**src/rtl/qq_ctrl.sv**
```systemverilog
// qq_ctrl: front-end controller for a chained min-priority queue.
// Accepts enqueue/dequeue requests, issues single-cycle pulses to the head
// node, tracks occupancy and returns dequeued keys to the client.
// Optional build macro QQ_CTRL_STATS_EN adds saturating event counters
// (enq_cnt, deq_cnt, drop_cnt).
module qq_ctrl #(
  parameter int unsigned W = 32,
  parameter int unsigned D = 4,
  parameter int unsigned N = 4
) (
  input  logic                        clk,
  input  logic                        rst,
  input  logic                        req_valid,
  input  logic                        req_op,
  input  logic [W-1:0]                req_key,
  output logic                        req_ready,
  output logic                        rsp_valid,
  output logic [W-1:0]                rsp_key,
  output logic                        rsp_err,
  input  logic                        rsp_ready,
  output logic                        enq_o,
  output logic                        deq_o,
  output logic [W-1:0]                key_o,
  input  logic                        node_idle_i,
  input  logic [W-1:0]                head_key_i,
  output logic [$clog2(N*D+1)-1:0]    count_o,
  output logic                        full_o,
  output logic                        empty_o,
`ifdef QQ_CTRL_STATS_EN
  output logic [15:0]                 enq_cnt,
  output logic [15:0]                 deq_cnt,
  output logic [15:0]                 drop_cnt,
`endif
  output logic                        drop_o
);

  localparam int unsigned C  = N * D;
  localparam int unsigned CW = $clog2(C + 1);
  localparam logic [W-1:0] MAX_KEY = {W{1'b1}};

  typedef enum logic [2:0] {
    INIT, IDLE, ISSUE_ENQ, ISSUE_DEQ, WAIT, RESP
  } state_t;

  state_t         state, state_next;
  logic           op_deq, op_deq_nx;
  logic           req_ready_nx, rsp_valid_nx, rsp_err_nx;
  logic [W-1:0]   rsp_key_nx, key_nx;
  logic           enq_nx, deq_nx, drop_nx, full_nx, empty_nx;
  logic [CW-1:0]  count_nx;
  logic           enq_ok;

  // Enqueue admissible: room left and key is not the reserved sentinel
  assign enq_ok = (count_o < CW'(C)) && (req_key != MAX_KEY);

  // State register plus all registered outputs (loaded from look-ahead values)
  always_ff @(posedge clk) begin
    if (rst) begin
      state     <= INIT;
      op_deq    <= 1'b0;
      req_ready <= 1'b0;
      rsp_valid <= 1'b0;
      rsp_key   <= '0;
      rsp_err   <= 1'b0;
      enq_o     <= 1'b0;
      deq_o     <= 1'b0;
      key_o     <= '0;
      drop_o    <= 1'b0;
      count_o   <= '0;
      full_o    <= 1'b0;
      empty_o   <= 1'b1;
    end else begin
      state     <= state_next;
      op_deq    <= op_deq_nx;
      req_ready <= req_ready_nx;
      rsp_valid <= rsp_valid_nx;
      rsp_key   <= rsp_key_nx;
      rsp_err   <= rsp_err_nx;
      enq_o     <= enq_nx;
      deq_o     <= deq_nx;
      key_o     <= key_nx;
      drop_o    <= drop_nx;
      count_o   <= count_nx;
      full_o    <= full_nx;
      empty_o   <= empty_nx;
    end
  end

  // Next-state logic
  always_comb begin
    state_next = state;
    unique case (state)
      INIT:      if (node_idle_i) state_next = IDLE;
      IDLE: begin
        if (req_valid) begin
          if (!req_op) begin
            if (enq_ok) state_next = ISSUE_ENQ;
          end else begin
            state_next = (count_o != '0) ? ISSUE_DEQ : RESP;
          end
        end
      end
      ISSUE_ENQ: state_next = WAIT;
      ISSUE_DEQ: state_next = WAIT;
      WAIT:      if (node_idle_i) state_next = op_deq ? RESP : IDLE;
      RESP:      if (rsp_ready) state_next = IDLE;
      default:   state_next = INIT;
    endcase
  end

  // Output/datapath look-ahead: values the output registers take next cycle
  always_comb begin
    req_ready_nx = (state_next == IDLE);
    rsp_valid_nx = (state_next == RESP);
    enq_nx       = (state_next == ISSUE_ENQ);
    deq_nx       = (state_next == ISSUE_DEQ);
    key_nx       = '0;
    drop_nx      = 1'b0;
    rsp_key_nx   = rsp_key;
    rsp_err_nx   = rsp_err;
    count_nx     = count_o;
    op_deq_nx    = op_deq;
    unique case (state)
      IDLE: begin
        if (req_valid) begin
          op_deq_nx = req_op;
          if (!req_op) begin
            if (enq_ok) key_nx = req_key;
            else        drop_nx = 1'b1;
          end else if (count_o == '0) begin
            rsp_key_nx = MAX_KEY;
            rsp_err_nx = 1'b1;
          end
        end
      end
      ISSUE_ENQ: begin
        if (count_o != CW'(C)) count_nx = count_o + CW'(1);
      end
      ISSUE_DEQ: begin
        rsp_key_nx = head_key_i;
        rsp_err_nx = 1'b0;
        if (count_o != '0) count_nx = count_o - CW'(1);
      end
      default: ;
    endcase
    full_nx  = (count_nx == CW'(C));
    empty_nx = (count_nx == '0);
  end

`ifdef QQ_CTRL_STATS_EN
  // Saturating event counters for issued operations and drops
  always_ff @(posedge clk) begin
    if (rst) begin
      enq_cnt  <= '0;
      deq_cnt  <= '0;
      drop_cnt <= '0;
    end else begin
      if (enq_o  && (enq_cnt  != 16'hFFFF)) enq_cnt  <= enq_cnt  + 16'd1;
      if (deq_o  && (deq_cnt  != 16'hFFFF)) deq_cnt  <= deq_cnt  + 16'd1;
      if (drop_o && (drop_cnt != 16'hFFFF)) drop_cnt <= drop_cnt + 16'd1;
    end
  end
`endif

endmodule

```
**config.mk**
```make
export PLATFORM = ihp-sg13g2
export DESIGN_NAME = qq_ctrl
export DESIGN_NICKNAME = d
export VERILOG_FILES = /design/src/rtl/qq_ctrl.sv
export SDC_FILE = /design/constraint.sdc
export NUM_CORES = 1
export LEC_CHECK = 0
export BUFFER_PORTS_ARGS = -buffer_cell sg13g2_buf_2
export CAP_MARGIN = 20
export CORE_MARGIN = 20
export CORE_UTILIZATION = 50
export DETAILED_ROUTE_END_ITERATION = 7
export PLACE_DENSITY = 0.82
export SETUP_SLACK_MARGIN = 0.2
export SYNTH_ARGS = -nofsm -noshare
export SYNTH_HDL_FRONTEND = slang
export SYNTH_SLANG_ARGS = --single-unit
```
**constraint.sdc**
```tcl
create_clock -name clk -period 1.5 [get_ports clk]
set_input_delay 0.075 -clock clk [delete_from_list [all_inputs] [get_ports clk]]
set_output_delay 0.075 -clock clk [all_outputs]
set_load 0.02 [all_outputs]
```
==> flow_metrics.py, run 1 <==
metrics = {
    "critical_path": {
        "critPathSlowestCell": "dfrbpq_1",
        "cp-end-kind": "flip-flop",
        "crit_fanout": 8,
        "regToRegStartpoint": "count_o[3]$_SDFF_PP0_",
        "path_cells": "nor4_2, a21oi_2, a221oi_1, and3_1, and4_1",
        "worstSetupPathType": "flip-flop to flip-flop",
        "rr_worst_depth": 5,
        "critPathLaunchType": "flip-flop",
        "critPathMaxStageDelay_ns": 0.24,
        "cp.required_ns": 1.71,
        "crit_start": "count_o[3]$_SDFF_PP0_",
        "worstPathArrival_ns": 1.48,
    },
    "placement": {
        "dpl.cell_count": 576,
        "hpwl_mm": 11.7,
        "gp_congestion": 0.613,
        "port_buffers": 146,
    },
    "final_layout": {
        "seqCellArea_um2": 3970,
        "multi_input_area_um2": 2080,
        "fin_cells": 690,
        "fin_nets": 747,
        "drive_gt1_share_pct": 26.5,
        "nFillCells": 410,
        "diodes": 0,
        "area_delta_synth_final_pct": 58.6,
    },
    "routing": {
        "viasPerCell": 5.31,
        "drtAntennaViolNets": 0,
        "wire_per_inst_um": 27.1,
        "first_pass_iters": 4,
        "wl_mm": 18.7,
        "dr_total_vias": 3665,
        "route.detailed.drc": 0,
        "drt-initial-drc-count": 285,
    },
    "sta": {
        "drv_slew": 0,
        "period_minus_slack_ns": 1.27,
        "rsz0062_at_grt": "no",
        "worst_pin_slew_ns": 0.231,
        "fin_tns_setup_ns": 0,
        "fanout_violations": 1,
        "fmax_ghz": 0.790,
        "fin_skew_ns": 0.00552,
        "setup_violations": 0,
        "maxSlewHeadroom_pct": 90.8,
        "min_period_over_period_pct": 84.4,
        "hold_violations": 0,
    },
    "grt": {
        "grt_max_degree": 17,
        "track_usage_pct": 10.9,
        "grt_pass1_vias": 3679,
        "antenna_found_initial": 0,
        "overflow": 0,
        "grt_pass1_wl_mm": 27.6,
    },
    "clock_tree": {
        "cts_max_level": 4,
        "cts_buffer_depth": 2,
        "cts_made_buffers": 17,
        "clkLatencyLatePin_ns": 0.33,
        "clockRootBuffer": "buf_4",
        "cts_num_sinks": 81,
        "tritoncts": "built",
        "path_clk_slew_ns": 0.03,
    },
    "power": {
        "peakVddDrop_uv": 11300,
        "leakage_nw": 207,
        "powerDensity_nw_per_um2": 495,
    },
    "floorplanning": {
        "die_area_um2": 23100,
        "core_area_um2": 11800,
        "tapCellCount": 0,
        "die_x_um": 152,
        "start_util_pct": 53.1,
        "ios": 147,
        "num_rows": 28,
        "chipHeight_um": 152,
    },
    "synthesis": {
        "synth.area.top_cells": "dfrbpq_1 (63%), nor3_1 (5.8%), o21ai_1 (5.5%), nor2_1 (5.4%), and2_1 (5.2%)",
        "avgSynthCellArea_um2": 18.8,
        "synth_top_area_cell": "dfrbpq_1",
        "synth_cell_type_count": 27,
        "synth_seq_cells": 81,
        "synth_warnings": 1,
        "synth.cell_area_um2": 6290,
        "ys_seq_area_share_pct": 63.1,
        "syn-instance-count": 334,
        "yosys.area.top_type_share_pct": 63.1,
    },
    "outcome": {
        "status": "finished with violations",
        "violations": "max-fanout violations",
    },
    "worst_hold_path": {
        "hp-start": "req_valid",
        "whs_path_depth": 6,
        "hold_path_class": "input port to flip-flop",
    },
    "job": {
        "max_cap_viol_count": 0,
    },
}
## layer usage
metal | vias up | track usage, % | wire length, um
Metal1 | 1832 | - | -
Metal5 | - | 0 | 0
Metal3 | 150 | 15.7 | 7710
Metal2 | 1683 | 28.8 | 9930
Metal4 | 0 | 0.688 | 1030
## sequential cells by signal, indices dropped and copies added (netlist names), 3 cells and up
name     count
key_o       32
state        3
count_o      5
rsp_key     32
## cells by family after synthesis
group / after synthesis / share of synthesized area, %
simple gates: 170 / 24.1
flops: 81 / 63.1
compound gates: 53 / 8.25
buf+inv: 27 / 3.98
xor+xnor: 2 / 0.462
other cells: 1 / 0.115
## path summary, 6_finish.rpt
check,slack [ns],end
setup / recovery,0.23,full_o$_SDFF_PP0_
hold / removal,0.1,op_deq$_SDFFE_PP0P_
setup reg to reg,0.23,full_o$_SDFF_PP0_
hold reg to reg,0.31,op_deq$_SDFFE_PP0P_
## power breakdown
part | switching, W | internal [W]
registers | 0.0000269 | 0.00302
clock network | 0.000596 | 0.000834
logic | 0.000226 | 0.000240
## cells in the mapped netlist
library cell and number:
nand2_1 8, o21ai_1 38, tiehi 1, or4_1 1, a21o_1 3, a21oi_1 7
buf_2 8, buf_1 11, nor3_1 40, nand2b_1 3, nand4_1 12, nand3b_1 3
nor2_1 47, xnor2_1 2, and3_1 3, inv_1 5, nor4_1 3, nand3_1 4
dfrbpq_1 81, a221oi_1 4, a21oi_2 1, and4_1 1, buf_8 3, or2_1 3
nor4_2 1, and2_1 36, nor2b_1 5
## what timing repair did
action,CTS,global route
gates cloned,0,0
resized for setup,2,17
setup buffers,0,15
pin swaps,0,4
endpoints found under the hold margin,70,0
setup endpoints to repair,16,61
hold buffers,67,0
## final cells by class
class,instances,area share (%)
tie,81,5.89
multi-input combinational,225,20.9
sequential,81,39.8
timing repair buffer,266,28.4
inverter,5,0.273
clock inverter,15,0.818
clock buffer,17,3.93
## worst max-delay path, delay by kind of cell (launching register included)
family             cells  cell delay [ns]
DFF                    1             0.24
and+or+nand+nor        3             0.55
AOI/OAI and AO/OA      2             0.34
## stage by stage
step / setup slack (ns) / instance area [um^2] / hold WS, ns / utilization [%] / power, W
floorplan: 0.321 / 6870 / 0.162 / - / 0.00324
global placement: 0.210 / 8250 / 0.232 / 69.7 / 0.00338
detailed placement: 0.179 / 8250 / 0.233 / 69.7 / 0.00339
CTS: 0.201 / 9820 / 0.0339 / 83.0 / 0.00491
global route: 0.162 / 9980 / 0.106 / 84.3 / 0.00509
finish: 0.234 / 9980 / 0.0990 / 84.3 / 0.00494
## cells in the final DEF, fill, tap and decap left out, drive strengths merged
| cell | netlist | layout |
|---|---|---|
| nor2b | 5 | 5 |
| a21o | 3 | 3 |
| buf | 22 | 216 |
| nand2 | 8 | 8 |
| nor3 | 40 | 40 |
| a221oi | 4 | 4 |
| tiehi | 1 | 81 |
| dfrbpq | 81 | 81 |
| o21ai | 38 | 38 |
| a21oi | 8 | 8 |
| or2 | 3 | 3 |
| nand3b | 3 | 3 |
| nor4 | 4 | 4 |
| or4 | 1 | 1 |
| and3 | 3 | 3 |
| dlygate4sd3 | 0 | 67 |
| inv | 5 | 20 |
| and2 | 36 | 36 |
| nand2b | 3 | 3 |
| and4 | 1 | 1 |
| nand4 | 12 | 12 |
| nor2 | 47 | 47 |
| xnor2 | 2 | 2 |
| nand3 | 4 | 4 |
Note: power is estimated with default switching activity, not from simulation.
==> run 2: changes to the inputs <==
--- a/config.mk
+++ b/config.mk
@@ -5,12 +5,13 @@
 export SDC_FILE = /design/constraint.sdc
 export NUM_CORES = 1
 export LEC_CHECK = 0
+export ABC_AREA = 1
 export BUFFER_PORTS_ARGS = -buffer_cell sg13g2_buf_2
 export CAP_MARGIN = 20
 export CORE_MARGIN = 20
 export CORE_UTILIZATION = 50
 export DETAILED_ROUTE_END_ITERATION = 7
-export PLACE_DENSITY = 0.82
+export PLACE_DENSITY = 0.81
 export SETUP_SLACK_MARGIN = 0.2
 export SYNTH_ARGS = -nofsm -noshare
 export SYNTH_HDL_FRONTEND = slang
==> constraint.sdc (replaced) <==
create_clock -name clk -period 1.3 [get_ports clk]
set_input_delay 0.065 -clock clk [delete_from_list [all_inputs] [get_ports clk]]
set_output_delay 0.065 -clock clk [all_outputs]
set_load 0.02 [all_outputs]
==> flow_metrics.py, run 2 <==
metrics = {
    "outcome": {
        "status": "finished with violations",
        "violations": "max-fanout violations",
    },
    "grt": {
        "grt_pass1_wl_mm": 25.9,
        "grt_pass1_vias": 3547,
        "grt_max_degree": 17,
        "track_usage_pct": 9.89,
        "antenna_found_initial": 0,
        "overflow": 0,
    },
    "routing": {
        "wire_per_inst_um": 25.7,
        "dr_total_vias": 3585,
        "drt-initial-drc-count": 188,
        "drtAntennaViolNets": 0,
        "wl_mm": 18.1,
        "route.detailed.drc": 0,
        "first_pass_iters": 4,
        "viasPerCell": 5.08,
    },
    "clock_tree": {
        "cts_made_buffers": 17,
        "clkLatencyLatePin_ns": 0.33,
        "cts_max_level": 4,
        "clockRootBuffer": "buf_4",
        "tritoncts": "built",
        "cts_num_sinks": 81,
        "cts_buffer_depth": 2,
        "path_clk_slew_ns": 0.03,
    },
    "floorplanning": {
        "core_area_um2": 12500,
        "num_rows": 29,
        "ios": 147,
        "chipHeight_um": 155,
        "tapCellCount": 0,
        "die_area_um2": 23900,
        "start_util_pct": 52.5,
        "die_x_um": 155,
    },
    "final_layout": {
        "diodes": 0,
        "fin_util_pct": 82.5,
        "area_delta_synth_final_pct": 57.1,
        "fin_nets": 763,
        "final_cell_mix": "buf_2 (151), tiehi (81), dfrbpq_1 (76), dlygate4sd3_1 (67), inv_1 (55)",
        "largestRegisters": "key_o (32), rsp_key (32), count_o (5)",
        "drive_gt1_share_pct": 39.8,
        "final_common_cell": "buf_2",
        "nFillCells": 423,
    },
    "synthesis": {
        "yosys.area_share.simple_pct": 19.1,
        "ys_seq_area_share_pct": 60.3,
        "syn-instance-count": 350,
        "synth.area.top_cells": "dfrbpq_1 (60%), a21oi_2 (7.1%), nor2b_2 (6.0%), o21ai_1 (4.6%), nand2_1 (4.4%)",
        "synth_compound_area_share_pct": 13.2,
        "synth_common_cells": "dfrbpq_1 (81), inv_1 (41), nand2_1 (40), o21ai_1 (33), a21oi_2 (32)",
        "synth_warnings": 1,
        "synth_cell_type_count": 27,
        "ys_dominant_reg_cell": "dfrbpq_1",
        "synthMuxAreaShare_pct": 0,
        "synthXorXnorAreaFrac_pct": 0.221,
        "synth.cell_area_um2": 6580,
        "post-synth-top-count-cell": "dfrbpq_1",
        "avgSynthCellArea_um2": 18.8,
        "synth_comb_area_leader": "simple AND/OR/NAND/NOR gates",
        "yosys.area.top_type_share_pct": 60.3,
        "synth_seq_cells": 81,
        "synth_top_area_cell": "dfrbpq_1",
    },
    "critical_path": {
        "worstPathArrival_ns": 1.32,
        "cp-endpoint": "empty_o$_SDFF_PP1_",
        "worstSetupPathType": "flip-flop to flip-flop",
        "regToRegStartpoint": "count_o[0]$_SDFF_PP0_",
        "cp.required_ns": 1.51,
        "r2r-end": "empty_o$_SDFF_PP1_",
        "r2r_slack_ns": 0.19,
        "critPathLaunchType": "flip-flop",
        "cp-end-kind": "flip-flop",
        "rr_worst_depth": 8,
        "crit_start": "count_o[0]$_SDFF_PP0_",
        "crit_fanout": 5,
    },
    "sta": {
        "drv_slew": 0,
        "min_period_over_period_pct": 85.6,
        "fanout_violations": 1,
        "fin_skew_ns": 0.00420,
        "setup_violations": 0,
        "rsz0062_at_grt": "yes",
        "maxSlewHeadroom_pct": 91.5,
        "worst_pin_slew_ns": 0.214,
        "hold_violations": 0,
        "period_minus_slack_ns": 1.11,
        "fin_tns_setup_ns": 0,
        "fmax_ghz": 0.899,
    },
    "placement": {
        "gp_congestion": 0.575,
        "hpwl_mm": 11.8,
        "port_buffers": 146,
    },
    "power": {
        "clkPwrFrac_pct": 28.9,
        "p_comb_share_pct": 9.9,
        "p_sw_w": 0.000976,
        "swShare_pct": 17.1,
        "seqPwrFrac_pct": 61.2,
        "leakage_nw": 238,
        "powerDensity_nw_per_um2": 552,
        "peakVddDrop_uv": 5720,
        "p_int_w": 0.00473,
        "power_w": 0.00570,
    },
    "job": {
        "max_cap_viol_count": 0,
    },
    "worst_hold_path": {
        "hold_path_class": "input port to flip-flop",
    },
}
-- run 2: worst max-delay path: stages (launching register included) --
cell and delay, ns:
dfrbpq_2 0.20, nor2_2 0.09, buf_2 0.11, nand4_1 0.14
nand2_1 0.08, nand3_1 0.13, a21oi_2 0.11, nand3_1 0.09
nand2_1 0.04
-- run 2: layout make-up --
| type | count | area (um^2) | share of cell area, % |
|---|---|---|---|
| sequential | 81 | 3980 | 38.5 |
| timing repair buffer | 257 | 2830 | 27.4 |
| multi-input combinational | 210 | 2200 | 21.3 |
| tie | 81 | 588 | 5.69 |
| clock buffer | 17 | 392 | 3.79 |
| inverter | 45 | 265 | 2.56 |
| clock inverter | 15 | 81.6 | 0.790 |
-- run 2: cell families (layout without fill, tap and decap cells) --
logic type	after synthesis	in the layout
compound gates	76	76
xor+xnor	1	1
buf+inv	58	334
flops	81	81
other cells	1	81
simple gates	133	133
-- run 2: stage by stage --
| step | worst slack [ns] | hold WS, ns | instance area (um^2) | cells |
|---|---|---|---|---|
| finish | 0.188 | 0.161 | 10300 | 706 |
| global route | 0.119 | 0.156 | 10300 | 706 |
| CTS | 0.198 | 0.0885 | 10100 | 691 |
| detailed placement | 0.116 | 0.218 | 8460 | 586 |
| global placement | 0.167 | 0.217 | 8460 | 586 |
| floorplan | 0.312 | 0.155 | 7160 | 430 |
-- run 2: repair_timing --
item | 4_1_cts | 5_1_grt
endpoints found under the setup margin | 56 | 69
hold buffers | 67 | 0
setup buffers | 6 | 15
resized for setup | 8 | 32
pin swaps | 4 | 18
endpoints found under the hold margin | 67 | 0
-- run 2: power by group through the flow --
| stage | clock network (W) | registers (W) | logic [W] |
|---|---|---|---|
| 6_report | 0.00165 | 0.00349 | 0.000562 |
| 5_1_grt | 0.00178 | 0.00350 | 0.000601 |
| 2_1_floorplan | 0 | 0.00356 | 0.000187 |
| 3_5_place_dp | 0 | 0.00353 | 0.000387 |
| 4_1_cts | 0.00166 | 0.00349 | 0.000521 |
| 3_3_place_gp | 0 | 0.00352 | 0.000379 |
-- run 2: metal layers --
metal   vias up  part of all wire [%]  routed length, um  track usage (%)
Metal1     1804                     -                  -                -
Metal2     1631                    54               9860             26.6
Metal3      148                    41               7400             14.3
Metal4        2                   4.7                844            0.192
Metal5        -                 0.088                 16                0
-- run 2: worst min path at each step --
stage	start	end	slack, ns	cells past startpoint
2_1_floorplan	req_key[0]	key_o[0]$_SDFF_PP0_	0.15	1
3_5_place_dp	rst	op_deq$_SDFFE_PP0P_	0.22	2
4_1_cts	rsp_ready	state[2]$_SDFF_PP0_	0.09	5
6_report	rsp_ready	req_ready$_SDFF_PP0_	0.16	6
5_1_grt	rsp_ready	req_ready$_SDFF_PP0_	0.16	6
3_3_place_gp	rst	op_deq$_SDFFE_PP0P_	0.22	2
==> run 3: changes to the inputs <==
--- a/config.mk
+++ b/config.mk
@@ -10,6 +10,7 @@
 export CAP_MARGIN = 20
 export CORE_MARGIN = 20
 export CORE_UTILIZATION = 50
+export CTS_CLUSTER_DIAMETER = 60
 export DETAILED_ROUTE_END_ITERATION = 7
 export PLACE_DENSITY = 0.81
 export SETUP_SLACK_MARGIN = 0.2
==> constraint.sdc (replaced) <==
create_clock -name clk -period 1.3 [get_ports clk]
set_input_delay 0.26 -clock clk [delete_from_list [all_inputs] [get_ports clk]]
set_output_delay 0.26 -clock clk [all_outputs]
set_load 0.02 [all_outputs]
==> flow_metrics.py, run 3 (synthesis gave the netlist of run 2 again) <==
metrics = {
    "worst_hold_path": {
        "hold_path_class": "input port to flip-flop",
        "holdPathEnd": "key_o[1]$_SDFF_PP0_",
        "hp-start": "req_key[1]",
        "whs_path_depth": 2,
    },
    "sta": {
        "fanout_violations": 1,
        "worst_pin_slew_ns": 0.199,
        "fmax_ghz": 0.904,
        "fin_tns_setup_ns": 0,
        "maxSlewHeadroom_pct": 92.1,
        "whs_ns": 0.0858,
        "hold_violations": 0,
        "drv_slew": 0,
        "min_period_over_period_pct": 85.1,
        "setup_violations": 0,
        "rsz0062_at_grt": "yes",
        "fin_skew_ns": 0.00507,
        "period_minus_slack_ns": 1.11,
    },
    "routing": {
        "drt-initial-drc-count": 136,
        "route.detailed.drc": 0,
        "drtAntennaViolNets": 0,
        "first_pass_iters": 4,
        "viasPerCell": 4.72,
        "wl_mm": 14.5,
        "wire_per_inst_um": 22.7,
        "dr_total_vias": 3027,
    },
    "critical_path": {
        "rr_worst_depth": 8,
        "critPathSlowestCell": "dfrbpq_2",
        "r2r-end": "empty_o$_SDFF_PP1_",
        "cp-end-kind": "flip-flop",
        "cp.required_ns": 1.51,
        "regToRegStartpoint": "state[2]$_SDFF_PP0_",
        "path_cells": "inv_2, nand2_2, nor2_1, and2_1, nor3_1, a21oi_2, nand3_1, nand2_1",
        "critPathLaunchType": "flip-flop",
        "cp_top_family": "simple AND/OR/NAND/NOR gates",
        "worstSetupPathType": "flip-flop to flip-flop",
        "crit_buf_inv": 1,
        "critPathMaxStageDelay_ns": 0.20,
        "worstPathArrival_ns": 1.32,
        "r2r_slack_ns": 0.19,
        "crit_fanout": 6,
    },
    "grt": {
        "antenna_found_initial": 0,
        "grt_pass1_wl_mm": 21.1,
        "grt_max_degree": 17,
        "grt_pass1_vias": 3143,
        "overflow": 0,
        "track_usage_pct": 8.07,
    },
    "clock_tree": {
        "tritoncts": "built",
        "hold_buffers": 0,
        "path_clk_slew_ns": 0.03,
        "clockRootBuffer": "buf_4",
        "cts_num_sinks": 81,
        "cts_made_buffers": 17,
        "clkLatencyLatePin_ns": 0.33,
        "cts_max_level": 4,
        "cts_buffer_depth": 2,
    },
    "final_layout": {
        "area_delta_synth_final_pct": 40.6,
        "largestRegisters": "key_o (32), rsp_key (32), count_o (5)",
        "drive_gt1_share_pct": 42.0,
        "final_common_cell": "buf_2",
        "final_cell_area_um2": 9250,
        "fin_nets": 698,
        "fin_cells": 641,
        "final_cell_mix": "buf_2 (150), tiehi (81), dfrbpq_1 (75), inv_1 (54), nand2_1 (39)",
        "diodes": 0,
    },
    "floorplanning": {
        "start_util_pct": 52.5,
        "core_area_um2": 12500,
        "die_area_um2": 23900,
        "chipHeight_um": 155,
        "num_rows": 29,
        "die_x_um": 155,
        "ios": 147,
        "tapCellCount": 0,
    },
    "placement": {
        "gp_congestion": 0.575,
        "port_buffers": 146,
        "hpwl_mm": 11.7,
        "dpl.cell_count": 588,
        "post_dp_cell_area_um2": 8500,
    },
    "power": {
        "leakage_nw": 269,
        "power_w": 0.00554,
        "powerDensity_nw_per_um2": 599,
        "peakVddDrop_uv": 6320,
    },
    "outcome": {
        "status": "finished with violations",
        "violations": "max-fanout violations",
    },
    "job": {
        "max_cap_viol_count": 0,
    },
}
## run 3: cell count changes in the layout (fill, tap and decap cells not counted), moves of 4 or more
cell           delta
nor2_2            -5
nand2_1           +9
nand2_2           -9
nor2_1            +5
buf_8             +4
dlygate4sd3_1    -67
## run 3: final cells by class
class,count,area (um^2)
Multi-Input combinational cell,210,2140
Fill cell,578,3270
Clock buffer,17,392
Tie cell,81,588
Sequential cell,81,3980
Clock inverter,15,81.6
Inverter,45,267
Timing Repair Buffer,192,1800
## run 3: worst max path at each step
stage / end / cells after the start / slack (ns) / from
after floorplan: rsp_key[0]$_SDFFE_PP0P_ / 6 / 0.31 / count_o[0]$_SDFF_PP0_
after global routing: full_o$_SDFF_PP0_ / 8 / 0.13 / count_o[0]$_SDFF_PP0_
after CTS: empty_o$_SDFF_PP1_ / 8 / 0.19 / count_o[0]$_SDFF_PP0_
after global placement: rsp_key[28]$_SDFFE_PP0P_ / 6 / 0.09 / count_o[4]$_SDFF_PP0_
final: empty_o$_SDFF_PP1_ / 8 / 0.19 / state[2]$_SDFF_PP0_
after detailed placement: rsp_key[28]$_SDFFE_PP0P_ / 6 / 0.07 / count_o[4]$_SDFF_PP0_
## run 3: repair_timing
action,in CTS,in global routing
pin swaps,7,11
setup buffers,7,14
endpoints found under the setup margin,47,69
gates resized for setup,9,17
## run 3: where the power goes
group / total, W / internal [W] / switching [W]
clock: 0.00163 / 0.000962 / 0.000667
sequential: 0.00349 / 0.00347 / 0.0000234
combinational: 0.000421 / 0.000198 / 0.000223
## run 3: stage by stage
step	utilization (%)	worst slack [ns]
2_1_floorplan	-	0.312
4_1_cts	72.3	0.193
5_1_grt	73.8	0.133
6_report	73.8	0.194
3_5_place_dp	67.9	0.0726
3_3_place_gp	67.9	0.0893
## run 3: metal layers
layer	up-vias	GRT usage [%]	routed length, um
Metal1	1670	-	-
Metal2	1301	19.9	7580
Metal3	56	13.1	6680
Metal4	0	0	284
Metal5	-	0	0
